**src/rtl/distri_ram_pkg.sv**
```systemverilog
// Shared definitions for the distri_ram family: clear-sequencer state encoding
// and the byte-merge helper used by both the write path and the bypass path.
package distri_ram_pkg;

   localparam int MAX_XLEN  = 128;
   localparam int MAX_BYTES = MAX_XLEN / 8;

   typedef enum logic [0:0] {
      CLEAR = 1'b0,
      READY = 1'b1
   } ram_state_e;

   // Operands are zero-extended to MAX_XLEN so one function serves every XLEN.
   function automatic logic [MAX_XLEN-1:0] byte_merge(
      input logic [MAX_XLEN-1:0]  old_w,
      input logic [MAX_XLEN-1:0]  new_w,
      input logic [MAX_BYTES-1:0] be
   );
      logic [MAX_XLEN-1:0] merged;
      merged = old_w;
      for (int k = 0; k < MAX_BYTES; k++) begin
         if (be[k]) begin
            merged[8*k +: 8] = new_w[8*k +: 8];
         end else begin
            merged[8*k +: 8] = old_w[8*k +: 8];
         end
      end
      return merged;
   endfunction

endpackage

```
**src/rtl/distri_ram_clr_seq.sv**
```systemverilog
// Clear sequencer: sweeps a pointer over every entry after reset or on request
// and reports busy while the sweep is in progress.
module distri_ram_clr_seq
   import distri_ram_pkg::*;
#(
   parameter int ENTRY_NUM = 32,
   parameter int AWDTH     = $clog2(ENTRY_NUM)
) (
   input  logic             clk_i,
   input  logic             rst_i,
   input  logic             clear_i,
   output logic             clr_we,
   output logic [AWDTH-1:0] clr_addr,
   output logic             busy
);

   localparam logic [AWDTH-1:0] LAST_PTR = AWDTH'(ENTRY_NUM - 1);

   ram_state_e       state_r;
   ram_state_e       state_s;
   logic [AWDTH-1:0] ptr_r;
   logic [AWDTH-1:0] ptr_s;

   // Next-state and pointer decode.
   always_comb begin
      state_s = state_r;
      ptr_s   = ptr_r;
      case (state_r)
         CLEAR: begin
            if (ptr_r == LAST_PTR) begin
               state_s = READY;
               ptr_s   = '0;
            end else begin
               state_s = CLEAR;
               ptr_s   = ptr_r + AWDTH'(1);
            end
         end
         READY: begin
            if (clear_i) begin
               state_s = CLEAR;
               ptr_s   = '0;
            end else begin
               state_s = READY;
               ptr_s   = ptr_r;
            end
         end
         default: begin
            state_s = CLEAR;
            ptr_s   = '0;
         end
      endcase
   end

   // State and pointer registers; reset holds the sweep at entry 0.
   always_ff @(posedge clk_i) begin
      if (rst_i) begin
         state_r <= CLEAR;
         ptr_r   <= '0;
      end else begin
         state_r <= state_s;
         ptr_r   <= ptr_s;
      end
   end

   assign clr_we   = (state_r == CLEAR) && !rst_i;
   assign clr_addr = ptr_r;
   assign busy     = (state_r == CLEAR);

endmodule

```
**src/rtl/distri_ram_mp.sv**
```systemverilog
// Multi-read-port distributed RAM: one byte-enabled synchronous write port,
// NRD combinational read ports, optional write-to-read bypass, hardware clear.
module distri_ram_mp
   import distri_ram_pkg::*;
#(
   parameter int               ENTRY_NUM  = 32,
   parameter int               XLEN       = 32,
   parameter int               NRD        = 2,
   parameter int               BYPASS     = 1,
   parameter logic [XLEN-1:0]  INIT_VALUE = '0,
   parameter int               AWDTH      = $clog2(ENTRY_NUM)
) (
   input  logic                  clk_i,
   input  logic                  rst_i,
   input  logic                  we_i,
   input  logic [XLEN/8-1:0]     be_i,
   input  logic [AWDTH-1:0]      write_addr_i,
   input  logic [XLEN-1:0]       data_i,
   input  logic [NRD*AWDTH-1:0]  read_addr_i,
   output logic [NRD*XLEN-1:0]   data_o,
   input  logic                  clear_i,
   output logic                  busy_o
);

   localparam int                NBYTES    = XLEN / 8;
   localparam logic [AWDTH:0]    DEPTH_LIM = (AWDTH + 1)'(ENTRY_NUM);

   logic             clr_we_s;
   logic [AWDTH-1:0] clr_addr_s;
   logic             busy_s;
   logic             wr_en_s;
   logic [XLEN-1:0]  wr_merged_s;
   logic [XLEN-1:0]  mem_r [ENTRY_NUM];

   function automatic logic [XLEN-1:0] merge_word(
      input logic [XLEN-1:0]   old_w,
      input logic [XLEN-1:0]   new_w,
      input logic [NBYTES-1:0] be
   );
      logic [MAX_XLEN-1:0]  old_x;
      logic [MAX_XLEN-1:0]  new_x;
      logic [MAX_XLEN-1:0]  res_x;
      logic [MAX_BYTES-1:0] be_x;
      old_x = '0;
      new_x = '0;
      be_x  = '0;
      old_x[XLEN-1:0]   = old_w;
      new_x[XLEN-1:0]   = new_w;
      be_x[NBYTES-1:0]  = be;
      res_x = byte_merge(old_x, new_x, be_x);
      return res_x[XLEN-1:0];
   endfunction

   function automatic logic addr_ok(input logic [AWDTH-1:0] a);
      return ({1'b0, a} < DEPTH_LIM);
   endfunction

   distri_ram_clr_seq #(
      .ENTRY_NUM (ENTRY_NUM),
      .AWDTH     (AWDTH)
   ) u_clr_seq (
      .clk_i    (clk_i),
      .rst_i    (rst_i),
      .clear_i  (clear_i),
      .clr_we   (clr_we_s),
      .clr_addr (clr_addr_s),
      .busy     (busy_s)
   );

   // A user write is dropped during a sweep, under reset, or when clear_i wins.
   assign wr_en_s     = we_i && !busy_s && !rst_i && !clear_i && addr_ok(write_addr_i);
   assign wr_merged_s = merge_word(mem_r[write_addr_i], data_i, be_i);

   // Storage update; left unreset so it maps onto LUTRAM.
   always_ff @(posedge clk_i) begin
      if (clr_we_s) begin
         mem_r[clr_addr_s] <= INIT_VALUE;
      end else if (wr_en_s) begin
         mem_r[write_addr_i] <= wr_merged_s;
      end
   end

   for (genvar p = 0; p < NRD; p++) begin : g_rd
      logic [AWDTH-1:0] ra_s;
      logic [XLEN-1:0]  rd_s;

      assign ra_s = read_addr_i[p*AWDTH +: AWDTH];

      // Read mux: INIT during a sweep or out of range, else bypass or stored.
      always_comb begin
         rd_s = INIT_VALUE;
         if (busy_s || !addr_ok(ra_s)) begin
            rd_s = INIT_VALUE;
         end else if ((BYPASS != 0) && wr_en_s && (ra_s == write_addr_i)) begin
            rd_s = wr_merged_s;
         end else begin
            rd_s = mem_r[ra_s];
         end
      end

      assign data_o[p*XLEN +: XLEN] = rd_s;
   end

   assign busy_o = busy_s;

endmodule

```
**config.mk**
```make
export PLATFORM = ihp-sg13g2
export DESIGN_NAME = distri_ram_mp
export DESIGN_NICKNAME = d
export VERILOG_FILES = /design/src/rtl/distri_ram_pkg.sv /design/src/rtl/distri_ram_clr_seq.sv /design/src/rtl/distri_ram_mp.sv
export SDC_FILE = /design/constraint.sdc
export NUM_CORES = 2
export LEC_CHECK = 0
export BUFFER_PORTS_ARGS = -buffer_cell sg13g2_buf_2
export CORE_MARGIN = 22
export CORE_UTILIZATION = 45
export CTS_BUF_LIST = sg13g2_buf_16
export DETAILED_ROUTE_END_ITERATION = 7
export MAX_ROUTING_LAYER = Metal4
export PLACE_DENSITY = 0.69
export SLEW_MARGIN = 20
export SYNTH_ARGS = -nofsm -noshare
export SYNTH_HDL_FRONTEND = slang
export SYNTH_SLANG_ARGS = --single-unit
```
**constraint.sdc**
```tcl
create_clock -name clk_i -period 3.9 [get_ports clk_i]
set_clock_uncertainty 0.05 [all_clocks]
set_input_delay 0.39 -clock clk_i [delete_from_list [all_inputs] [get_ports clk_i]]
set_output_delay 0.39 -clock clk_i [all_outputs]
set_load 0.02 [all_outputs]
```
==> impl_metrics.env <==
export IMPL_worst_pin_slew_ns=1.063
export IMPL_setup_ws_ns=0.4598
export IMPL_p_clk_share_pct=38.3
export IMPL_clock_latency_ns=0.45
export IMPL_ant_nets=0
export IMPL_yosysMostFrequentCell="o21ai_1"
export IMPL_postSynthCellCount=6168
export IMPL_reg2reg_depth=8
export IMPL_setup_viol=0
export IMPL_grt_start_max_net_pins=17
export IMPL_finalCritPeriodShare_pct=88.21
export IMPL_timing_rr_end="mem_r[2][12]"
export IMPL_io_buffer_count=119
export IMPL_nNetsFinal=7748
export IMPL_tns_ns=0
export IMPL_areaGrowthSynthToFinish_pct=10.18
export IMPL_fmax_mhz=290.7
export IMPL_synth_commonest_cells="o21ai_1, dfrbpq_1, nand2_1"
export IMPL_slowest_delay_ns=0.38
export IMPL_clock_sinks=1030
export IMPL_netlist_top_cells_area="dfrbpq_1, mux4_1, o21ai_1, mux2_1, nand2_1"
export IMPL_rsz0062_at_grt="no"
export IMPL_crit_end="data_o[63]"
export IMPL_drt_vias_per_instance=8.039
export IMPL_critPathCaptureType="output pin"
export IMPL_synth_compound_area_share_pct=11.27
export IMPL_wirelength_mm=403.2
export IMPL_yosysTopAreaCellShare_pct=41.23
export IMPL_post_route_util_pct=49.95
export IMPL_drive_gt1_share_pct=5.745
export IMPL_synth_comb_area_leader="multiplexers"
export IMPL_power_switching_mw=4.720
export IMPL_drv_slew=0
export IMPL_cts_made_buffers=178
export IMPL_crit_start="clear_i"
export IMPL_track_usage_pct=21.57
export IMPL_critical_path_class="in2out"
export IMPL_synth_seq_cells=1030
export IMPL_nWellTaps=0
export IMPL_fp_dieH_um=565.5
export IMPL_ff2ff_setup_slack_ns=0.95
export IMPL_ir_drop_uv=3597
export IMPL_combinationalPowerShare_pct=8.0
export IMPL_synth_avg_cell_area_um2=19.84
export IMPL_ys_warn_count=1
export IMPL_power_density_nw_per_um2=198.0
export IMPL_placement_cell_area_um2=126700
export IMPL_multi_input_area_um2=60180
export IMPL_ys_seq_area_share_pct=41.23
export IMPL_dp_hpwl_mm=310.8
export IMPL_critPathMaxFanout=8
export IMPL_p_int_mw=21.96
export IMPL_seqPwrFrac_pct=53.7
export IMPL_crit_arrival_ns=3.00
export IMPL_final_area_um2=134800
export IMPL_maxCapViolCount=0
export IMPL_critPathLaunchType="input port"
export IMPL_grt_ovfl_total=0
export IMPL_filler_cell_count=14780
export IMPL_clk_path_buf_depth=4
export IMPL_ctsResizeCount=0
export IMPL_core_area_um2=270000
export IMPL_die_x_um=565.5
export IMPL_r2r_start="u_clr_seq.state_r"
export IMPL_holdCritPathClass="reg2reg"
export IMPL_slew_headroom_pct=57.61
export IMPL_grt_pass1_wl_mm=549.7
export IMPL_drv_fanout=2
export IMPL_yosys_area_share_simple_pct=11.06
export IMPL_drt_iter0_markers=7497
export IMPL_io_pins=120
export IMPL_hold_viol=0
export IMPL_wl_per_cell_um=52.37
export IMPL_p_leak_nw=9243
export IMPL_cts_tree="built"
export IMPL_rows=137
export IMPL_die_area_um2=319800
export IMPL_finalWeightedCongestion=0.7331
export IMPL_worst_ep_required_time_ns=3.46
export IMPL_grt_pass1_vias=56720
export IMPL_place_inst=7512
export IMPL_htree_levels=5
export IMPL_status="finished with violations"
export IMPL_synthFlopType="dfrbpq_1"
export IMPL_vias=61900
export IMPL_violations="fanout limit"
export IMPL_regArea_um2=50460
export IMPL_yosysTopAreaCell="dfrbpq_1"
export IMPL_synth_xor_area_share_pct=0.1186
export IMPL_layout_min_cycle_time_ns=3.440
export IMPL_hold_buffers=0
export IMPL_pre_cts_slack_ns=0.4169
export IMPL_path_clk_slew_ns=0.03
export IMPL_initial_utilization_pct=45.33
export IMPL_instances_no_fill=7700
export IMPL_synth_cell_types=35
export IMPL_mappedNetlistArea_um2=122400
export IMPL_drt_pre_antenna_iters=5
export IMPL_slowest_stage="nand4_1"
export IMPL_crit_chain="dlygate4sd3_1, buf_2, nand2b_2, nor4_1, nand4_1, buf_1, buf_1, nand2_1, or2_1, o21ai_1, buf_2"
export IMPL_antenna_found_initial=1
export IMPL_drc=0
export IMPL_swShare_pct=17.68
export IMPL_synthMuxAreaShare_pct=26.72
export IMPL_cts_root_buf="buf_16"
export IMPL_min_from="mem_r[17][21]"
export IMPL_cts_setup_buffers=0
==> worst min-delay path by stage <==
stage,end,cells past startpoint
after floorplan,mem_r[4][17],2
after global placement,mem_r[17][21],2
after detailed placement,mem_r[8][26],2
after CTS,u_clr_seq.state_r,3
after global routing,u_clr_seq.clr_addr[4],3
final,mem_r[17][21],2
==> worst max-delay path, delay by kind of cell <==
kind	cells	cell delay, ns
simple gates	5	1.16
compound gates	1	0.16
buf+inv	5	1.27
==> per-layer routing <==
metal	wire length (um)	up-vias	track usage, %
Metal1	-	25900	-
Metal2	174400	30820	37.16
Metal3	181400	5177	25.27
Metal4	47490	0	1.370
Metal5	0	-	-
==> layout make-up <==
type                       instances  share of cell area [%]
multi-input combinational       4352                   44.63
sequential                      1030                   37.42
clock buffer                     179                   6.022
clock inverter                     1                0.005383
inverter                          25                  0.1050
antenna                            7                 0.02826
tie                             1030                   5.544
timing repair buffer            1076                   6.242
==> power groups by stage <==
| stage | registers [mW] | clock network [mW] | logic (mW) |
|---|---|---|---|
| final | 14.3 | 10.2 | 2.14 |
| after global routing | 14.3 | 10.5 | 2.19 |
| after CTS | 14.3 | 10.1 | 2.04 |
| after detailed placement | 14.4 | 0 | 2.03 |
| after global placement | 14.4 | 0 | 2.02 |
| after floorplan | 14.4 | 0 | 1.71 |
==> sequential cells by signal (all words and copies together) (netlist names) <==
| name | flops |
|---|---|
| u_clr_seq.clr_addr | 5 |
| mem_r | 1024 |
| u_clr_seq.state_r | 1 |
==> cells by family (layout without fill, tap and decap cells) <==
family,count (synthesis),after routing
muxes,1141,1141
xor gates and xnor gates,10,10
buffers and inverters,785,1281
other,1,1037
AOI/OAI and AO/OA,1478,1478
and+or+nand+nor,1723,1723
DFF,1030,1030
==> metrics by stage <==
stage	power, mW	hold slack, ns
finish	26.69	0.2580
CTS	26.46	0.07306
floorplan	16.15	0.2291
global route	27.02	0.06669
detailed placement	16.47	0.2508
global placement	16.46	0.2444
==> cell usage in the layout (no fill, tap or decap), types with 19 or more instances in the layout <==
cell type | netlist | layout
a21oi_1 | 102 | 102
a22oi_1 | 155 | 155
and2_1 | 36 | 36
buf_1 | 122 | 826
buf_16 | 10 | 179
buf_2 | 187 | 227
buf_4 | 203 | 19
dfrbpq_1 | 1030 | 1030
inv_1 | 24 | 24
mux2_1 | 540 | 540
mux4_1 | 601 | 601
nand2_1 | 1008 | 1008
nand2b_1 | 66 | 66
nand3_1 | 31 | 31
nor2_1 | 317 | 317
nor2b_1 | 30 | 30
nor3_1 | 23 | 23
nor4_1 | 113 | 113
o21ai_1 | 1197 | 1197
or2_1 | 71 | 71
tiehi | 1 | 1030
(Power assumes the default switching activity.)
